<file path="config.mk">
export PLATFORM = asap7
export DESIGN_NAME = vga_term_writer
export DESIGN_NICKNAME = d
export VERILOG_FILES = /design/src/rtl/vga_term_writer.sv
export SDC_FILE = /design/constraint.sdc
export NUM_CORES = 1
export LEC_CHECK = 0
export ABC_AREA = 1
export BUFFER_PORTS_ARGS = -buffer_cell BUFx4_ASAP7_75t_R
export CORE_ASPECT_RATIO = 1.5
export CORE_UTILIZATION = 41
export CORNER = WC
export CTS_CLUSTER_SIZE = 14
export DETAILED_ROUTE_END_ITERATION = 8
export PLACE_DENSITY = 0.62
export SLEW_MARGIN = 20
export SYNTH_ARGS = -nofsm -noshare
export SYNTH_HDL_FRONTEND = slang
export SYNTH_SLANG_ARGS = --single-unit
</file>
<file path="constraint.sdc">
# times in ps, capacitances in fF
create_clock -name clk_i -period 670 [get_ports clk_i]
set_clock_uncertainty 5 [all_clocks]
set_input_delay 33.5 -clock clk_i [delete_from_list [all_inputs] [get_ports clk_i]]
set_output_delay 33.5 -clock clk_i [all_outputs]
set_load 5 [all_outputs]
</file>
<file path="src/rtl/vga_term_writer.sv">
// rtl/vga_term_writer.sv - byte stream to VGA character generator write initiator
// Terminal control (CR/LF/BS/FF) is resolved here against a shadow cursor.
module vga_term_writer #(
  parameter int         COLS      = 64,
  parameter int         ROWS      = 32,
  parameter logic [7:0] CLR_CHAR  = 8'h20,
  parameter bit         AUTO_MAIN = 1'b1
) (
  input  logic       clk_i,
  input  logic       rst_n_i,
  input  logic       rx_valid_i,
  input  logic [7:0] rx_data_i,
  output logic       rx_ready_o,
  output logic       wb_cyc_o,
  output logic       wb_we_o,
  output logic [2:0] wb_addr_o,
  output logic [7:0] wb_dato,
  output logic       busy_o,
  output logic [6:0] cur_x_o,
  output logic [4:0] cur_y_o
);

  typedef enum logic [4:0] {
    IDLE, INIT_SEL, INIT_X, INIT_Y,
    CHAR, WRAP_X, WRAP_Y, CR, LF,
    BS1, BS2, BS3,
    CLR_Y, CLR_X, CLR_FILL, CLR_HX, CLR_HY
  } state_t;

  state_t     state, state_nx, disp;
  logic [7:0] byte_q, byte_cur;
  logic       init_done, init_done_nx;
  logic [4:0] row_cnt, row_nx;
  logic [6:0] col_cnt, col_nx;
  logic [6:0] cur_x, x_nx;
  logic [4:0] cur_y, y_nx;
  logic       rdy_q, accept;
  logic       cyc_q, cyc_nx;
  logic [2:0] addr_q, addr_nx;
  logic [7:0] dat_q, dat_nx;

  assign accept   = rx_valid_i && rdy_q;
  // After init the latched byte is dispatched; otherwise the byte is decoded as it arrives.
  assign byte_cur = (state == INIT_Y) ? byte_q : rx_data_i;

  always_comb begin
    disp = IDLE;
    if (byte_cur >= 8'h20 && byte_cur <= 8'h7E) begin
      disp = CHAR;
    end else begin
      case (byte_cur)
        8'h0D:   disp = CR;
        8'h0A:   disp = LF;
        8'h08:   if (cur_x != 7'd0) disp = BS1;
        8'h0C:   disp = CLR_Y;
        default: disp = IDLE;
      endcase
    end
  end

  always_comb begin
    state_nx     = state;
    row_nx       = row_cnt;
    init_done_nx = init_done;
    case (state)
      IDLE: begin
        if (accept) begin
          if (!init_done) state_nx = AUTO_MAIN ? INIT_SEL : INIT_X;
          else            state_nx = disp;
        end
      end
      INIT_SEL: state_nx = INIT_X;
      INIT_X:   state_nx = INIT_Y;
      INIT_Y: begin
        state_nx     = disp;
        init_done_nx = 1'b1;
      end
      CHAR:     state_nx = (cur_x == 7'(COLS)) ? WRAP_X : IDLE;
      WRAP_X:   state_nx = WRAP_Y;
      BS1:      state_nx = BS2;
      BS2:      state_nx = BS3;
      CLR_Y:    state_nx = CLR_X;
      CLR_X:    state_nx = CLR_FILL;
      CLR_FILL: begin
        if (col_cnt == 7'(COLS)) begin
          if (row_cnt == 5'(ROWS - 1)) begin
            state_nx = CLR_HX;
          end else begin
            state_nx = CLR_Y;
            row_nx   = row_cnt + 5'd1;
          end
        end
      end
      CLR_HX:   state_nx = CLR_HY;
      default:  state_nx = IDLE;
    endcase
    if (state_nx == CLR_Y && state != CLR_FILL) row_nx = 5'd0;
  end

  // Each state entered performs exactly one bus write; the cursor moves with the write that implies it.
  always_comb begin
    cyc_nx  = 1'b1;
    addr_nx = 3'd0;
    dat_nx  = 8'h00;
    x_nx    = cur_x;
    y_nx    = cur_y;
    col_nx  = col_cnt;
    case (state_nx)
      INIT_SEL: addr_nx = 3'd6;
      INIT_X:   addr_nx = 3'd1;
      INIT_Y:   addr_nx = 3'd3;
      CHAR: begin
        dat_nx = byte_cur;
        x_nx   = cur_x + 7'd1;
      end
      WRAP_X, CR, CLR_HX: begin
        addr_nx = 3'd1;
        x_nx    = 7'd0;
      end
      WRAP_Y, LF: begin
        addr_nx = 3'd3;
        dat_nx  = {3'b000, cur_y + 5'd1};
        y_nx    = cur_y + 5'd1;
      end
      BS1: begin
        addr_nx = 3'd1;
        dat_nx  = {1'b0, cur_x - 7'd1};
      end
      BS2:      dat_nx = CLR_CHAR;
      BS3: begin
        addr_nx = 3'd1;
        dat_nx  = {1'b0, cur_x - 7'd1};
        x_nx    = cur_x - 7'd1;
      end
      CLR_Y: begin
        addr_nx = 3'd3;
        dat_nx  = {3'b000, row_nx};
      end
      CLR_X: begin
        addr_nx = 3'd1;
        col_nx  = 7'd0;
      end
      CLR_FILL: begin
        dat_nx = CLR_CHAR;
        col_nx = col_cnt + 7'd1;
      end
      CLR_HY: begin
        addr_nx = 3'd3;
        y_nx    = 5'd0;
      end
      default:  cyc_nx = 1'b0;
    endcase
  end

  always_ff @(posedge clk_i or negedge rst_n_i) begin
    if (!rst_n_i) begin
      state     <= IDLE;
      byte_q    <= 8'h00;
      init_done <= 1'b0;
      row_cnt   <= 5'd0;
      col_cnt   <= 7'd0;
      cur_x     <= 7'd0;
      cur_y     <= 5'd0;
      rdy_q     <= 1'b0;
      cyc_q     <= 1'b0;
      addr_q    <= 3'd0;
      dat_q     <= 8'h00;
    end else begin
      state     <= state_nx;
      if (accept) byte_q <= rx_data_i;
      init_done <= init_done_nx;
      row_cnt   <= row_nx;
      col_cnt   <= col_nx;
      cur_x     <= x_nx;
      cur_y     <= y_nx;
      rdy_q     <= (state_nx == IDLE) && !accept;
      cyc_q     <= cyc_nx;
      addr_q    <= addr_nx;
      dat_q     <= dat_nx;
    end
  end

  assign rx_ready_o = rdy_q;
  assign wb_cyc_o   = cyc_q;
  assign wb_we_o    = cyc_q;
  assign wb_addr_o  = addr_q;
  assign wb_dato    = dat_q;
  assign busy_o     = (state != IDLE);
  assign cur_x_o    = cur_x;
  assign cur_y_o    = cur_y;

endmodule

</file>
<file path="asap7_excerpts/config.mk">
# Some lines of asap7/config.mk
# A value set with ?= is a default, which the design's own settings replace.
export DONT_USE_CELLS          = *x1p*_ASAP7* *xp*_ASAP7*
export DONT_USE_CELLS          += SDF* ICG*
export MIN_ROUTING_LAYER       ?= M2
export MIN_CLK_ROUTING_LAYER   ?= M4
export MAX_ROUTING_LAYER       ?= M7
</file>
<file path="asap7_excerpts/tech.lef">
# Some lines of asap7/lef/asap7_tech_1x_201209.lef
LAYER M1
  TYPE ROUTING ;
  DIRECTION VERTICAL ;
  PITCH 0.036 ;
  WIDTH 0.018 ;
END M1
LAYER M2
  TYPE ROUTING ;
  DIRECTION HORIZONTAL ;
  WIDTH 0.018 ;
  PITCH 0.045 0.036 ;
END M2
LAYER M3
  TYPE ROUTING ;
  DIRECTION VERTICAL ;
  PITCH 0.036 ;
  WIDTH 0.018 ;
END M3
LAYER M4
  TYPE ROUTING ;
  DIRECTION HORIZONTAL ;
  PITCH 0.048 ;
  WIDTH 0.024 ;
END M4
LAYER M5
  TYPE ROUTING ;
  DIRECTION VERTICAL ;
  PITCH 0.048 ;
  WIDTH 0.024 ;
END M5
LAYER M6
  TYPE ROUTING ;
  DIRECTION HORIZONTAL ;
  PITCH 0.064 ;
  WIDTH 0.032 ;
END M6
LAYER M7
  TYPE ROUTING ;
  DIRECTION VERTICAL ;
  PITCH 0.064 ;
  WIDTH 0.032 ;
  TYPE ROUTING ;
  DIRECTION VERTICAL ;
END M7
# Some lines of asap7/lef/asap7sc7p5t_28_R_1x_220121a.lef
SITE asap7sc7p5t
  CLASS CORE ;
  SIZE 0.054 BY 0.270 ;
END asap7sc7p5t
</file>
<file path="asap7_excerpts/setRC.tcl">
# Some lines of asap7/setRC.tcl
# kohm/um and fF/um, for estimates until the routed wires are extracted.
set_layer_rc -layer M2 -resistance 4.62311E-02 -capacitance 1.84542E-01
set_layer_rc -layer M3 -resistance 3.63251E-02 -capacitance 1.53955E-01
set_layer_rc -layer M4 -resistance 2.03083E-02 -capacitance 1.89434E-01
set_layer_rc -layer M5 -resistance 1.93005E-02 -capacitance 1.71593E-01
set_layer_rc -layer M6 -resistance 1.18619E-02 -capacitance 1.76146E-01
set_layer_rc -layer M7 -resistance 1.25311E-02 -capacitance 1.47030E-01
set_wire_rc -signal -resistance 3.23151E-02 -capacitance 1.73323E-01
set_wire_rc -clock -resistance 5.13971E-02 -capacitance 1.44549E-01
</file>
<file path="asap7_excerpts/cells.lib">
/* An excerpt, not the whole library; the values are those that the flow read. It holds, for a
   selection of cell families, the type with the most instances after synthesis of the first run.
   Some cells of the worst setup path after layout of the first run are included. Delay tables are
   given for some arcs of that path, cut to the rows and columns near its slews and loads. Units and
   nominal conditions, the same in each file, are given once. Other cells, attributes and tables are
   omitted. */
/* asap7/lib/NLDM/asap7sc7p5t_INVBUF_RVT_SS_nldm_220122.lib.gz */
library (asap7sc7p5t_INVBUF_RVT_SS_nldm_211120) {
  delay_model : table_lookup;
  capacitive_load_unit (1,ff);
  leakage_power_unit : "1pW";
  time_unit : "1ps";
  voltage_unit : "1V";
  nom_temperature : 100;
  nom_voltage : 0.63;
  operating_conditions (PVT_0P63V_100C) {
    process : 1;
    temperature : 100;
    voltage : 0.63;
  }
  lu_table_template (delay_template_7x7_x1) {
    variable_1 : input_net_transition;
    variable_2 : total_output_net_capacitance;
  }
  cell (BUFx6f_ASAP7_75t_R) {
    area : 0.1458;
    pin (Y) {
      direction : output;
      function : "A";
      max_capacitance : 184.32;
      timing () {
        related_pin : "A";
        timing_sense : positive_unate;
        timing_type : combinational;
        cell_fall (delay_template_7x7_x1) {
          index_1 ("40, 80");
          index_2 ("2.88, 5.76");
          values ( \
            "35.6888, 39.0962", \
            "45.8207, 49.4843" \
          );
        }
      }
    }
    pin (A) {
      direction : input;
      capacitance : 1.11924;
    }
  }
  cell (INVx1_ASAP7_75t_R) {
    area : 0.04374;
    leakage_power () {
      value : 707.158;
    }
    pin (Y) {
      direction : output;
      function : "!A";
      max_capacitance : 46.08;
    }
    pin (A) {
      direction : input;
      capacitance : 0.578766;
    }
  }
}
/* asap7/lib/NLDM/asap7sc7p5t_OA_RVT_SS_nldm_211120.lib.gz */
library (asap7sc7p5t_OA_RVT_SS_nldm_211120) {
  lu_table_template (delay_template_7x7_x1) {
    variable_1 : input_net_transition;
    variable_2 : total_output_net_capacitance;
  }
  cell (OAI21x1_ASAP7_75t_R) {
    area : 0.11664;
    leakage_power () {
      value : 1909.21;
    }
    pin (Y) {
      direction : output;
      function : "(!A1 * !A2) + (!B)";
      max_capacitance : 46.08;
      timing () {
        related_pin : "A1";
        timing_sense : negative_unate;
        timing_type : combinational;
        cell_rise (delay_template_7x7_x1) {
          index_1 ("20, 40, 80");
          index_2 ("2.88, 5.76");
          values ( \
            "33.5061, 51.8059", \
            "39.6214, 58.0573", \
            "51.4414, 71.398" \
          );
        }
      }
    }
    pin (A1) {
      direction : input;
      capacitance : 1.02824;
    }
    pin (A2) {
      direction : input;
      capacitance : 0.874367;
    }
    pin (B) {
      direction : input;
      capacitance : 1.16756;
    }
  }
}
/* asap7/lib/NLDM/asap7sc7p5t_SEQ_RVT_SS_nldm_220123.lib */
library (asap7sc7p5t_SEQ_RVT_SS_nldm_220123) {
  cell (DFFASRHQNx1_ASAP7_75t_R) {
    area : 0.37908;
    leakage_power () {
      value : 4004.39;
    }
    pin (QN) {
      direction : output;
      function : "IQN";
      max_capacitance : 46.08;
    }
    pin (CLK) {
      direction : input;
      capacitance : 0.433982;
    }
    pin (D) {
      direction : input;
      capacitance : 0.527811;
    }
    pin (RESETN) {
      direction : input;
      capacitance : 0.704025;
    }
    pin (SETN) {
      direction : input;
      capacitance : 1.02641;
    }
    ff (IQN,IQNN) {
      clear : "!SETN";
      clocked_on : "CLK";
      next_state : "!D";
      preset : "!RESETN";
    }
  }
}
/* asap7/lib/NLDM/asap7sc7p5t_SIMPLE_RVT_SS_nldm_211120.lib.gz */
library (asap7sc7p5t_SIMPLE_RVT_SS_nldm_211120) {
  lu_table_template (delay_template_7x7_x1) {
    variable_1 : input_net_transition;
    variable_2 : total_output_net_capacitance;
  }
  cell (AND2x4_ASAP7_75t_R) {
    area : 0.1458;
    pin (Y) {
      direction : output;
      function : "(A * B)";
      max_capacitance : 184.32;
      timing () {
        related_pin : "B";
        timing_sense : positive_unate;
        timing_type : combinational;
        cell_fall (delay_template_7x7_x1) {
          index_1 ("20, 40, 80");
          index_2 ("2.88, 5.76, 11.52");
          values ( \
            "32.4194, 37.0414, 44.9391", \
            "39.4953, 43.9945, 51.88", \
            "50.3322, 55.2363, 63.3995" \
          );
        }
      }
    }
    pin (A) {
      direction : input;
      capacitance : 0.952813;
    }
    pin (B) {
      direction : input;
      capacitance : 0.914873;
    }
  }
  cell (NAND2x1_ASAP7_75t_R) {
    area : 0.08748;
    pin (Y) {
      direction : output;
      function : "(!A) + (!B)";
      max_capacitance : 46.08;
      timing () {
        related_pin : "B";
        timing_sense : negative_unate;
        timing_type : combinational;
        cell_rise (delay_template_7x7_x1) {
          index_1 ("20, 40");
          index_2 ("1.44, 2.88, 5.76, 11.52");
          values ( \
            "22.3197, 31.8669, 50.5575, 87.4359", \
            "29.3877, 39.2225, 57.8283, 94.6082" \
          );
        }
      }
    }
    pin (A) {
      direction : input;
      capacitance : 0.924899;
    }
    pin (B) {
      direction : input;
      capacitance : 0.924444;
    }
  }
  cell (NOR2x1_ASAP7_75t_R) {
    area : 0.08748;
    pin (Y) {
      direction : output;
      function : "(!A * !B)";
      max_capacitance : 46.08;
      timing () {
        related_pin : "B";
        timing_sense : negative_unate;
        timing_type : combinational;
        cell_rise (delay_template_7x7_x1) {
          index_1 ("10, 20, 40, 80");
          index_2 ("1.44, 2.88");
          values ( \
            "18.2622, 27.5688", \
            "21.2471, 30.6211", \
            "26.8619, 36.9603", \
            "33.7926, 47.462" \
          );
        }
      }
    }
    pin (A) {
      direction : input;
      capacitance : 0.940205;
    }
    pin (B) {
      direction : input;
      capacitance : 0.955654;
    }
  }
}
</file>
Yosys cells after proc, flatten, opt, wreduce, memory -nomap -nowiden --
Cells that the tools add are included.
Word-level totals: word-level logic and storage cells 92, bits of input ports 11, output and inout port bits 27, bits in registers 51
Operators by class: equality and inequality tests 35, multiplexer cells 20, reduce and logical (&&, ||, !) cells 19, add/subtract/negate cells 5, order comparisons 2
Operators with widths (number):
- $eq 5x4->1 const B | 14
- $pmux 5 s12 | 1
- $mux 5 | 8
- $pmux 8 s5 | 1
- $eq 8x4->1 const B | 4
- $eq 5x3->1 const B | 6
- $pmux 7 s3 | 1
- $eq 5x2->1 const B | 4
- $pmux 4 s4 | 1
- $reduce_or 16->1 | 1
- $add 7x1->7 const B | 2
- $eq 7x7->1 const B | 2
- $pmux 7 s2 | 1
- $add 5x1->5 const B | 2
- $eq 5x1->1 const B | 2
- $eq 5x5->1 const B | 2
- $logic_not 5->1 | 2
- $pmux 5 s2 | 1
- $pmux 3 s3 | 1
- $ge 8x6->1 const B | 1
- $le 8x7->1 const B | 1
- $mux 8 | 1
- $reduce_bool 7->1 | 1
- $reduce_or 7->1 | 1
- other kinds (14) | 20

Longest topological paths before layout --
Gate-level depths: netlist of the first run.
word-level depth 12, mapped depth 17, gate-level depth less buffers 15

Least setup slack after synthesis of the first run --
No wires, ideal clock.
kind reg2reg, start reg state[2], end reg cur_x[3], in the netlist cur_x_o[3], setup time 36.9 ps, cell stages (with the launch flop) 17, data required time 628.1 ps, period minus slack after synthesis 612.8 ps, path slack 57.2 ps, arrival 570.9 ps, buffers on the path 3, path through DFFASRHQNx1 > AND2x4 > NAND3x2 > BUFx6f > OAI21x1 > NOR2x1 > NAND3x1 > INVx1 > OAI21x1 > OAI21x1 > BUFx6f > INVx1 > OAI21x1 > NOR2x2 > BUFx12f > AOI21x1 > OAI21x1
On the way: cells in the longest elaborated chain, start to end 11, elaborated cells on any way between the ends 34, classes of those cells 2 x order compare; 20 x eq/ne; 8 x mux; 4 x reduce/logical
Ends and longest elaborated chain:
- from (decl) | line 30 | state_t state, state_nx, disp;
- from (signal assigned) | line 169 | state <= state_nx;
- $eq 5x2->1 | line 44, 65
- $mux 8 | line 44 | assign byte_cur = (state == INIT_Y) ? byte_q : rx_data_i;
- $ge 8x6->1, or another cell as far along | line 48 | if (byte_cur >= 8'h20 && byte_cur <= 8'h7E) begin
- $logic_and 1x1->1 / $pmux 4 s4 (equally long branches) | line 48, 51
- $mux 5 | line 48
- $mux 5 | line 68 | if (!init_done) state_nx = AUTO_MAIN ? INIT_SEL : INIT_X;
- $mux 5 | line 67 | if (accept) begin
- $pmux 5 s12 * | line 65 | case (state)
- via state_nx[0] | line 30
- $eq 5x3->1 / $eq 5x4->1 (equally long branches) | line 108 | case (state_nx)
- $reduce_or 3->1 | line 108
- $pmux 7 s3 / $reduce_bool 3->1 (equally long branches)
- to (signal assigned) | line 174 | cur_x <= x_nx;
- to (decl) | line 35 | logic [6:0] cur_x, x_nx;
The timed path passes the listed nets; every way through them passes the cells marked *. A chain may end at the register's enable or synchronous reset.

Worst setup path in the final report of the first run --
start reg state[1], end reg row_cnt[4]
On the way: cells in the longest elaborated chain, start to end 11, elaborated cells on any way between the ends 31, classes of those cells 2 x order compare; 17 x eq/ne; 9 x mux; 3 x reduce/logical
Ends and longest elaborated chain:
- $eq 5x2->1 | line 44, 65
- $mux 8 | line 44
- $ge 8x6->1, or another cell as far along | line 48
- $logic_and 1x1->1 / $pmux 4 s4 (equally long branches) | line 48, 51
- $mux 5 | line 48
- $mux 5 | line 68
- $mux 5 | line 67
- $pmux 5 s12 | line 65
- $eq 5x4->1 | line 97 | if (state_nx == CLR_Y && state != CLR_FILL) row_nx = 5'd0;
- $logic_and 1x1->1 | line 97
- $mux 5 * | line 97
- via row_nx[4] | line 33 | logic [4:0] row_cnt, row_nx;
- to (signal assigned) | line 172 | row_cnt <= row_nx;
- to (decl) | line 33
Marks and branches as above.

Cells and area after synthesis of the first run, for the excerpt's cell types --
Instances and area:
- INVx1 | number 76, area 3.324 sq um
- DFFASRHQNx1 | number 50, area 18.954 sq um
- OAI21x1 | number 47, area 5.482 sq um
- NOR2x1 | number 44, area 3.849 sq um
- NAND2x1 | number 30, area 2.624 sq um
- BUFx6f | number 6, area 0.875 sq um
- AND2x4 | number 5, area 0.729 sq um
- other types (26) | number 166, area 18.648 sq um
- total | number 424, area 54.485 sq um

Cell delays on the worst setup path of the routed design of the first run --
Extracted parasitics: loads include the wires, and delays are computed at the effective capacitance, not at the whole load.
Launch: kind reg2reg, clock arrival at the launching flip-flop 84.4 ps
Arcs:
- DFFASRHQNx1 | pins CLK -> QN, transitions rise -> rise, wire delay to the input 0.0 ps, input transition 41.1 ps, output load 3.87 fF, arc delay 117.4 ps, output arrival 201.7 ps
- NOR2x2 | pins A -> Y, transitions rise -> fall, wire delay to the input 0.3 ps, input transition 77.4 ps, output load 8.56 fF, arc delay 55.8 ps, output arrival 257.8 ps
- BUFx6f | pins A -> Y, transitions fall -> fall, wire delay to the input 0.5 ps, input transition 64.0 ps, output load 2.71 fF, arc delay 41.5 ps, output arrival 299.8 ps
- NAND3x2 | pins B -> Y, transitions fall -> rise, wire delay to the input 0.4 ps, input transition 14.2 ps, output load 7.00 fF, arc delay 39.5 ps, output arrival 339.7 ps
- OAI21x1 | pins A2 -> Y, transitions rise -> fall, wire delay to the input 1.0 ps, input transition 70.5 ps, output load 2.08 fF, arc delay 31.6 ps, output arrival 372.2 ps
- NOR2x1 | pins B -> Y, transitions fall -> rise, wire delay to the input 0.1 ps, input transition 35.9 ps, output load 1.78 fF, arc delay 28.0 ps, output arrival 400.3 ps
- AND3x1 | pins A -> Y, transitions rise -> rise, wire delay to the input 0.2 ps, input transition 37.0 ps, output load 1.80 fF, arc delay 49.7 ps, output arrival 450.2 ps
- OAI21x1 | pins A1 -> Y, transitions rise -> fall, wire delay to the input 0.2 ps, input transition 35.7 ps, output load 1.47 fF, arc delay 21.3 ps, output arrival 471.6 ps
- OAI21x1 | pins A1 -> Y, transitions fall -> rise, wire delay to the input 0.2 ps, input transition 25.9 ps, output load 5.70 fF, arc delay 53.0 ps, output arrival 524.7 ps
- NOR2x2 | pins A -> Y, transitions rise -> fall, wire delay to the input 0.8 ps, input transition 94.0 ps, output load 4.41 fF, arc delay 47.0 ps, output arrival 572.6 ps
- AND2x4 | pins B -> Y, transitions fall -> fall, wire delay to the input 0.5 ps, input transition 48.8 ps, output load 9.57 fF, arc delay 51.0 ps, output arrival 624.1 ps
- NAND2x1 | pins B -> Y, transitions fall -> rise, wire delay to the input 1.1 ps, input transition 34.3 ps, output load 3.31 fF, arc delay 39.8 ps, output arrival 665.0 ps
- AND2x2 | pins B -> Y, transitions rise -> rise, wire delay to the input 0.2 ps, input transition 62.6 ps, output load 0.63 fF, arc delay 41.1 ps, output arrival 706.3 ps
End of the path: arrival 706.4 ps, data required time 724.5 ps, path slack 18.2 ps

==> impl_results.md, run 1 <==
- I/O Pins: 38
- Run status: finished, violations left
- Pre-Repair DR Iteration Count: 2
- Yosys top cell by area: DFFASRHQNx1
- Fin. Hold Viols: 1
- Cell Pwr Density: 5619 nW/µm²
- Yosys Warn Count: 1
- Antenna cell count: 0
- Die Area: 183.9 µm²
- Tmin final: 651.8 ps
- Commonest cells after routing, fill and taps aside: 74 x INVx1, 50 x DFFASRHQNx1, 50 x TIEHIx1
- Switch share: 47.61%
- Starting Density: 42.35%
- Detail Route Antenna Nets: 0
- Die Span Y: 16.12 µm
- Slew margin rel.: 51.88%
- Switching power: 0.1780 mW
- Num Clock Sinks: 50
- Setup WS post-layout: 18.17 ps
- Worst Max-Slew Pin Slew: 154.0 ps
- Gate Count Post-Synth: 424
- Failing checks: negative hold slack
- H-Tree Level Count: 2
- Final worst-path cycle share: 97.29%
- Int Pwr: 0.1952 mW
- Cell Area, Synth: 54.49 µm²
- CP Class: reg -> reg
- Clock Latency Late Sink: 85 ps
- Max cap viols: 0
- Peak Freq: 1534 MHz
- Sequential Power Share: 24.6%
- Place WS: 7.132 ps
- Final wirelength: 1.089 mm
- Post-synthesis cell type count: 33
- Worst-path clk slew: 41 ps
- Global-route total usage across every layer: 7.158%
- Row cnt: 51
- Number of global-route vias before repair: 3614
- Sequential area share after synthesis: 34.79%
- Number of synthesized register bits: 50
- Clock share of power: 11.7%
- Routed wire length per instance: 1.678 µm
- Critical Path Fanout Max: 7
- IO buf count: 36
- Clk buf depth: 2
- Fraction of layout cells with a size suffix above 1: 28.70%
- GPL Wtd Cong: 0.5328
- Fillers: 676
- Vias: 3804
- TritonCTS clock tree: done
- Reg-to-Reg Start: state[1]$_DFF_PN0_
- Grt ovf: 0
- Ys async rst share: 100.0%
- Synth Flop Type: DFFASRHQNx1
- Power consumption: 0.3739 mW
- Final setup vio count: 0
- Hold Path Class: in -> async
- TritonCTS buffer count: 5
- Pins over their slew limit: 0
- Required time of the critical path: 725 ps
- Reg2reg path depth: 12
- Core Box Area: 128.6 µm²
- Crit path DAT: 706 ps
- Peak supply drop: 0.001721 V
- First-pass GRT wire length: 1.721 mm
- Drt drc: 0
- P_leak: 756.7 nW
- Post-synth top area share: 34.79%
- Layout net count: 557
- 1st-iter DRT viols: 59
- Top post-synthesis cells by area: DFFASRHQNx1 35%, OAI21x1 10%, NAND3x1 7.1%, NOR2x1 7.1%, INVx1 6.1%
- Critical Path Start Type: flop
- Root Buffer: BUFx4
- Logic pwr share: 63.7%
- R2R setup slack: 18 ps
- CP endpoint kind: flop
- Post-Syn Area per Cell: 0.1285 µm²
- Die W: 11.41 µm
- Hpwl dp: 864.1 µm
- FF-to-FF End: row_cnt[4]$_DFF_PN0_
- Layout overhead on the synthesized area: 22.13%
- Largest net degree at the start of global routing: 29
- Hold WS: -0.5198 ps
- Commonest non-fill, non-tap cell in the layout: INVx1
- Vias per cell: 5.861
synthesized netlist by cell type, types with 2 or more instances:
master,instances
NAND2x2,2
NAND3x1,24
INVx1,76
OA21x2,3
NAND2x1,30
BUFx2,4
AND2x4,5
AND4x1,3
AO21x1,23
OA211x2,2
NOR2x2,4
DFFASRHQNx1,50
AND2x2,28
XOR2x2,14
INVx3,2
AND3x1,18
OR3x1,7
AOI21x1,17
NOR2x1,44
OAI21x1,47
INVx2,4
BUFx6f,6
worst max-delay path by stage:
stage | start | to | slack, ps | cells past startpoint
2_1_floorplan | state[2]$_DFF_PN0_ | cur_x_o[3]$_DFFE_PN0P_ | 57 | 16
3_3_place_gp | state[4]$_DFF_PN0_ | cur_x_o[0]$_DFFE_PN0P_ | 9 | 14
3_5_place_dp | state[4]$_DFF_PN0_ | cur_x_o[2]$_DFFE_PN0P_ | 7 | 14
4_1_cts | state[4]$_DFF_PN0_ | cur_x_o[2]$_DFFE_PN0P_ | 3 | 14
5_1_grt | state[0]$_DFF_PN0_ | row_cnt[3]$_DFF_PN0_ | -4 | 12
6_report | state[1]$_DFF_PN0_ | row_cnt[4]$_DFF_PN0_ | 18 | 12
state kept, by name (all words and copies together), names as in the netlist:
| register | count |
|---|---|
| state | 5 |
| row_cnt | 5 |
| wb_cyc_o | 1 |
| col_cnt | 7 |
| wb_addr_o | 3 |
| rx_ready_o | 1 |
| init_done | 1 |
| cur_y_o | 5 |
| byte_q | 8 |
| wb_dato | 7 |
| cur_x_o | 7 |
metal layers:
layer  wire, µm  share of wire (%)  GRT usage, %
M2          386                 35         14.63
M3          626                 57         16.50
M4           53                4.9         1.322
M5           23                2.1         1.910
M6            0                  0             0
M7            0                  0             0
power groups by stage:
stage	clock (mW)	combinational, mW	sequential, mW
2_1_floorplan	0	0.189	0.0933
3_3_place_gp	0	0.222	0.0938
3_5_place_dp	0	0.223	0.0943
4_1_cts	0.0443	0.224	0.0924
5_1_grt	0.0462	0.250	0.0933
6_report	0.0436	0.238	0.0921
final cells by class:
cell class	count	area, µm²	area share (%)
clock buffers	7	0.9185	1.380
clock inverters	1	0.07290	0.1096
multi-input cells	279	30.63	46.03
well taps	102	2.974	4.470
repair inverters	1	0.05832	0.08764
inverters	82	3.762	5.653
flip-flops and latches	50	18.95	28.48
repair buffers	76	6.940	10.43
tie cells	51	2.231	3.352
cell families after synthesis:
| family | share of synthesized area, % |
|---|---|
| other cells | 0.1606 |
| simple gates | 32.14 |
| buf+inv | 9.580 |
| compound gates | 18.92 |
| xor+xnor | 4.415 |
| flops | 34.79 |
stage by stage:
stage	cell area (µm²)	cells	util [%]	setup TNS, ps	hold WS, ps
after floorplan	56.63	473	-	0	0.2522
after global placement	62.65	610	48.70	0	75.97
after detailed placement	62.65	610	48.70	0	77.07
after CTS	64.44	629	50.10	0	0.6484
after global routing	66.54	649	51.73	-41.04	2.565
final	66.54	649	51.73	0	-0.5198
what timing repair did:
item / 4_1_cts / 5_1_grt
endpoints found under the setup margin: 0 / 30
gates resized for setup: 0 / 12
setup buffers: 0 / 17
hold endpoints to repair: 58 / 0
hold buffers: 11 / 0
worst max-delay path: stages (launching register included):
cell	delay, ps
DFFASRHQNx1	117
NOR2x2	56
BUFx6f	41
NAND3x2	39
OAI21x1	32
NOR2x1	28
AND3x1	50
OAI21x1	21
OAI21x1	53
NOR2x2	47
AND2x4	51
NAND2x1	40
AND2x2	41
Power figures use the tool's default switching activity.
==> run 2: changes to the inputs <==
Settings changed: SETUP_SLACK_MARGIN from default to 50.0.
==> run 2 against run 1 <==
The flow now finishes without violations. Sequential cell count stayed put. Cell count is 2.5% higher. Clock-buffer cell count stayed put. Highest routed layer unchanged.
==> impl_results.md, run 2 (synthesis results as in run 1) <==
- Run status: completed
- Clock Latency Late Sink: 85 ps
- Row cnt: 51
- P_leak: 795.4 nW
- Worst path buffer plus inverter count: 2
- Peak Freq: 1586 MHz
- Antenna cell count: 0
- I/O Pins: 38
- Num Clock Sinks: 50
- Final wirelength: 1.095 mm
- Crit path DAT: 683 ps
- Clk buf depth: 2
- Pre-Repair DR Iteration Count: 2
- Max cap viols: 0
- Critical Path Start Type: flop
- Drt drc: 0
- TritonCTS buffer count: 5
- CP endpoint kind: flop
- Vias per cell: 5.789
- Crit path max-delay family: simple AND/OR/NAND/NOR gates
- Detail Route Antenna Nets: 0
- Final setup vio count: 0
- Worst-path clk slew: 40 ps
- GRT M3 Usage: 17.52%
- Die Area: 183.9 µm²
- M2 GRT Util: 14.81%
- Required time of the critical path: 723 ps
- Cell repeated most along the worst path: OAI21x1
- Core Box Area: 128.6 µm²
- CP Class: reg -> reg
- TritonCTS clock tree: done
- Tmin final: 630.4 ps
- Global-route total usage across every layer: 7.448%
- Worst Max-Slew Pin Slew: 153.8 ps
- Slew margin rel.: 51.95%
- Largest net degree at the start of global routing: 29
- Layout net count: 573
- IO buf count: 36
- Final cell count without fillers: 665
- Reg with most FFs: byte_q
- First-pass GRT wire length: 1.787 mm
- Post-DP Area: 62.65 µm²
- Commonest non-fill, non-tap cell in the layout: INVx1
- Layout overhead on the synthesized area: 25.61%
- M4 Resource Use GR: 1.322%
- Root Buffer: BUFx4
- Crit path cell chain: NOR2x2 -> BUFx6f -> NAND3x2 -> OAI21x1 -> NOR2x1 -> AND3x1 -> OAI21x1 -> OAI21x1 -> INVx1 -> OAI21x1 -> NOR2x2 -> AND2x4 -> OAI21x1
- Gr busiest metal: M3
- Vias: 3850
- Reg2reg path depth: 13
- CP peak stage delay: 113 ps
- Setup TNS: 0 ps
- Starting Density: 42.35%
- Levels on crit path: 13
- Cell Pwr Density: 5729 nW/µm²
- Hpwl dp: 864.1 µm
- RSZ-0062 raised after global routing: true
- Grt ovf: 0
- Hold Path Class: in -> async
- Worst path slowest cell: DFFASRHQNx1
- Max FFs per register: 8
- Commonest cells after routing, fill and taps aside: 73 x INVx1, 50 x DFFASRHQNx1, 50 x TIEHIx1
- Routed wire length per instance: 1.647 µm
- Final worst-path cycle share: 94.09%
- Die Span Y: 16.12 µm
- 1st-iter DRT viols: 59
- Pins over their slew limit: 0
- Number of global-route vias before repair: 3749
- Fin. Hold Viols: 0
- Placed Instances: 610
- Final instance area: 68.44 µm²
- Fraction of layout cells with a size suffix above 1: 31.97%
- Die W: 11.41 µm
- Critical Path Fanout Max: 7
- H-Tree Level Count: 2
- Peak supply drop: 0.001726 V
- GPL Wtd Cong: 0.5328
==> run 2: cell count changes in the layout (fill, tap and decap cells not counted), sizes merged <==
cell	delta
BUF	+16
==> run 2: final cells by class <==
class,count,area (µm²)
Clock buffer,7,0.9185
Clock inverter,1,0.07290
Fill cell,691,60.20
Inverter,82,3.820
Multi-Input combinational cell,279,31.08
Sequential cell,50,18.95
Tap cell,102,2.974
Tie cell,51,2.231
Timing Repair Buffer,92,8.311
Timing Repair inverter,1,0.07290
==> run 2: what timing repair did <==
item                                    CTS  global route
hold endpoints to repair                 58             0
hold buffers                             11             0
endpoints found under the setup margin   33            35
gates cloned                              3             0
resized for setup                        20            12
pin swaps                                20            20
setup buffers                            21            12
==> run 2: per-stage QoR <==
step / util, % / hold slack (ps) / setup slack [ps] / total power, mW
2_1_floorplan: - / 0.2522 / 57.19 / 0.2821
5_1_grt: 53.20 / 1.564 / 16.85 / 0.4081
3_5_place_dp: 48.70 / 77.07 / 7.132 / 0.3170
6_report: 53.20 / 0.6896 / 39.57 / 0.3921
3_3_place_gp: 48.70 / 75.97 / 8.914 / 0.3156
4_1_cts: 52.09 / 0.6484 / 38.29 / 0.3798
==> run 2: worst paths after layout <==
path	startpoint	to	slack, ps
min in group clk_i	rx_data_i[4]	byte_q[4]$_DFFE_PN0P_	7
max in group asynchronous	rst_n_i	cur_y_o[3]$_DFFE_PN0P_	518
setup / recovery	state[1]$_DFF_PN0_	cur_x_o[2]$_DFFE_PN0P_	40
hold reg to reg	col_cnt[6]$_DFFE_PN0P_	col_cnt[6]$_DFFE_PN0P_	76
hold / removal	rst_n_i	init_done$_DFFE_PN0P_	0.7
setup reg to reg	state[1]$_DFF_PN0_	cur_x_o[2]$_DFFE_PN0P_	40
==> run 2: worst min-delay path, cell delays in order <==
cell and delay, ps:
BUFx2 19, BUFx2 22, BUFx4 63
==> run 2: where the power goes <==
group / internal [mW] / switching [mW]
Clock: 0.0209 / 0.0226
Sequential: 0.0794 / 0.0121
Combinational: 0.108 / 0.149
==> run 2: metal layers <==
| metal | vias up | routed length, µm | part of all wire, % |
|---|---|---|---|
| M5 | 0 | 24 | 2.2 |
| M6 | 0 | 0 | 0 |
| M4 | 26 | 57 | 5.2 |
| M7 | - | 0 | 0 |
| M2 | 2132 | 381 | 35 |
| M3 | 136 | 632 | 58 |
| M1 | 1556 | - | - |
==> run 3: changes to the inputs <==
Settings changed: BUFFER_PORTS_ARGS -buffer_cell BUFx4_ASAP7_75t_R to -buffer_cell BUFx3_ASAP7_75t_R.
==> run 3 against run 2 <==
Non-clock buffer count increased by 2. Combinational power down 4%. Cell area barely moved. Maximum frequency is 2.0% higher. Wire length shrank 3.5%. Utilization is essentially flat. Sequential power is 0.5% higher. Total power is 4.1% lower. Die area unchanged. Global-route usage down 0.18 points. Worst hold slack improved by 19 ps. Critical endpoint is now row_cnt[3]$_DFF_PN0_. Largest power group unchanged.
==> impl_results.md, run 3 (synthesis results as in run 1) <==
- Run status: completed
- Clk buf depth: 2
- H-Tree Level Count: 2
- Row cnt: 51
- Pre-Repair DR Iteration Count: 3
- Peak Freq: 1618 MHz
- I/O Pins: 38
- Detail Route Antenna Nets: 0
- GPL Wtd Cong: 0.5338
- CP peak stage delay: 125 ps
- First-pass GRT wire length: 1.764 mm
- Hold Path Class: in -> reg
- Critical Path Start Type: flop
- Final wirelength: 1.057 mm
- Layout net count: 575
- Fraction of layout cells with a size suffix above 1: 32.57%
- Commonest non-fill, non-tap cell in the layout: INVx1
- Final worst-path cycle share: 92.24%
- Levels on crit path: 15
- Tmin final: 618.0 ps
- Number of global-route vias before repair: 3737
- Slew margin rel.: 62.04%
- R2R setup slack: 52 ps
- Hpwl dp: 839.3 µm
- Hold Crit Start: rx_data_i[4]
- Die W: 11.41 µm
- Reg with most FFs: byte_q
- Clock Latency Late Sink: 86 ps
- Placed Instances: 611
- Pins over their slew limit: 0
- IO buf count: 36
- Reg2reg path depth: 15
- TritonCTS clock tree: done
- Reg-to-Reg Start: state[1]$_DFF_PN0_
- Final instance area: 68.50 µm²
- CP endpoint kind: flop
- Worst path slowest cell: DFFASRHQNx1
- Cell repeated most along the worst path: OAI21x1
- Power consumption: 0.3759 mW
- TritonCTS buffer count: 5
- Post-DP Area: 62.23 µm²
- Fin. Hold Viols: 0
- Num Clock Sinks: 50
- CP Class: reg -> reg
- Global-route total usage across every layer: 7.272%
- Die Span Y: 16.12 µm
- Peak supply drop: 0.001460 V
- Cell Pwr Density: 5488 nW/µm²
- Layout overhead on the synthesized area: 25.72%
- Vias per cell: 5.753
- Grt ovf: 0
- Crit path cell chain: NOR2x2 -> BUFx3 -> INVx5 -> OAI21x1 -> OAI21x1 -> BUFx6f -> NOR2x1 -> NAND2x1 -> OAI21x1 -> AOI21x1 -> NOR2x2 -> NOR2x1 -> AND2x4 -> NAND2x1 -> AND2x2
- Fillers: 667
- Largest net degree at the start of global routing: 51
- Antenna cell count: 0
- Max cap viols: 0
- Final setup vio count: 0
- Crit path from: state[1]$_DFF_PN0_
- Worst-path clk slew: 43 ps
- Root Buffer: BUFx4
- 1st-iter DRT viols: 57
- Drt drc: 0
- Critical path destination: row_cnt[3]$_DFF_PN0_
- Commonest cells after routing, fill and taps aside: 73 x INVx1, 50 x DFFASRHQNx1, 50 x TIEHIx1
- FF-to-FF End: row_cnt[3]$_DFF_PN0_
- Die Area: 183.9 µm²
- Starting Density: 42.35%
- Routed wire length per instance: 1.585 µm
- Worst Max-Slew Pin Slew: 121.5 ps
- Core Box Area: 128.6 µm²
- Setup TNS: 0 ps
- Worst path buffer plus inverter count: 3
- RSZ-0062 raised after global routing: true
- Crit path max-delay family: simple AND/OR/NAND/NOR gates
- Vias: 3837
- Critical Path Fanout Max: 7
- Crit path DAT: 672 ps
- Required time of the critical path: 724 ps
- P_leak: 794.8 nW
- Final cell count without fillers: 667
- Max FFs per register: 8
==> run 3: cell types whose count changed in the layout (fill, tap and decap cells not counted), sizes merged <==
| cell | previous run | this run |
|---|---|---|
| INV | 84 | 86 |
==> run 3: report_power, final <==
part	switching, mW	internal [mW]
clock network	0.0232	0.0124
registers	0.0127	0.0793
logic	0.147	0.101
==> run 3: worst min-delay path by stage <==
stage	endpoint	slack [ps]	cells past startpoint
after detailed placement	byte_q[4]$_DFFE_PN0P_	66	2
after CTS	byte_q[2]$_DFFE_PN0P_	0.6	2
after global placement	byte_q[4]$_DFFE_PN0P_	66	2
final	byte_q[4]$_DFFE_PN0P_	20	4
after floorplan	byte_q[0]$_DFFE_PN0P_	0.3	0
after global routing	byte_q[4]$_DFFE_PN0P_	15	4
==> run 3: stage by stage <==
step	hold slack, ps	utilization [%]	worst slack (ps)
finish	19.82	53.25	51.97
global placement	66.17	48.37	8.424
floorplan	0.2522	-	57.19
global route	15.13	53.25	27.07
detailed placement	66.09	48.37	8.036
CTS	0.5623	52.37	39.24
==> run 3: worst register-to-register path: stages (launching register included) <==
cell and delay (ps):
DFFASRHQNx1 125, NOR2x2 27, BUFx3 37, INVx5 19, OAI21x1 28, OAI21x1 33, BUFx6f 36, NOR2x1 16
NAND2x1 18, OAI21x1 22, AOI21x1 27, NOR2x2 29, NOR2x1 37, AND2x4 55, NAND2x1 38, AND2x2 39
==> run 3: layer usage <==
layer | wire [µm] | up-vias | global-route usage (%)
M1 | - | 1560 | -
M2 | 393 | 2166 | 14.72
M3 | 600 | 91 | 16.95
M4 | 39 | 20 | 1.280
M5 | 23 | 0 | 1.910
M6 | 0 | 0 | 0
M7 | 0 | - | 0
==> run 3: what timing repair did <==
| item | in CTS | in global routing |
|---|---|---|
| setup endpoints to repair | 34 | 34 |
| setup buffers | 19 | 3 |
| pin swaps | 34 | 6 |
| gates resized for setup | 28 | 2 |
| hold endpoints to repair | 59 | 50 |
| hold buffers | 18 | 3 |
| gates cloned | 3 | 0 |
==> run 3: area by class of cell <==
cell class / count / area (µm²) / area share [%]
multi-input combinational: 279 / 31.19 / 45.53
sequential: 50 / 18.95 / 27.67
timing repair buffer: 94 / 8.515 / 12.43
inverter: 82 / 3.805 / 5.556
tap: 102 / 2.974 / 4.342
tie: 51 / 2.231 / 3.257
clock buffer: 5 / 0.5103 / 0.7450
clock inverter: 3 / 0.2479 / 0.3619
timing repair inverter: 1 / 0.07290 / 0.1064
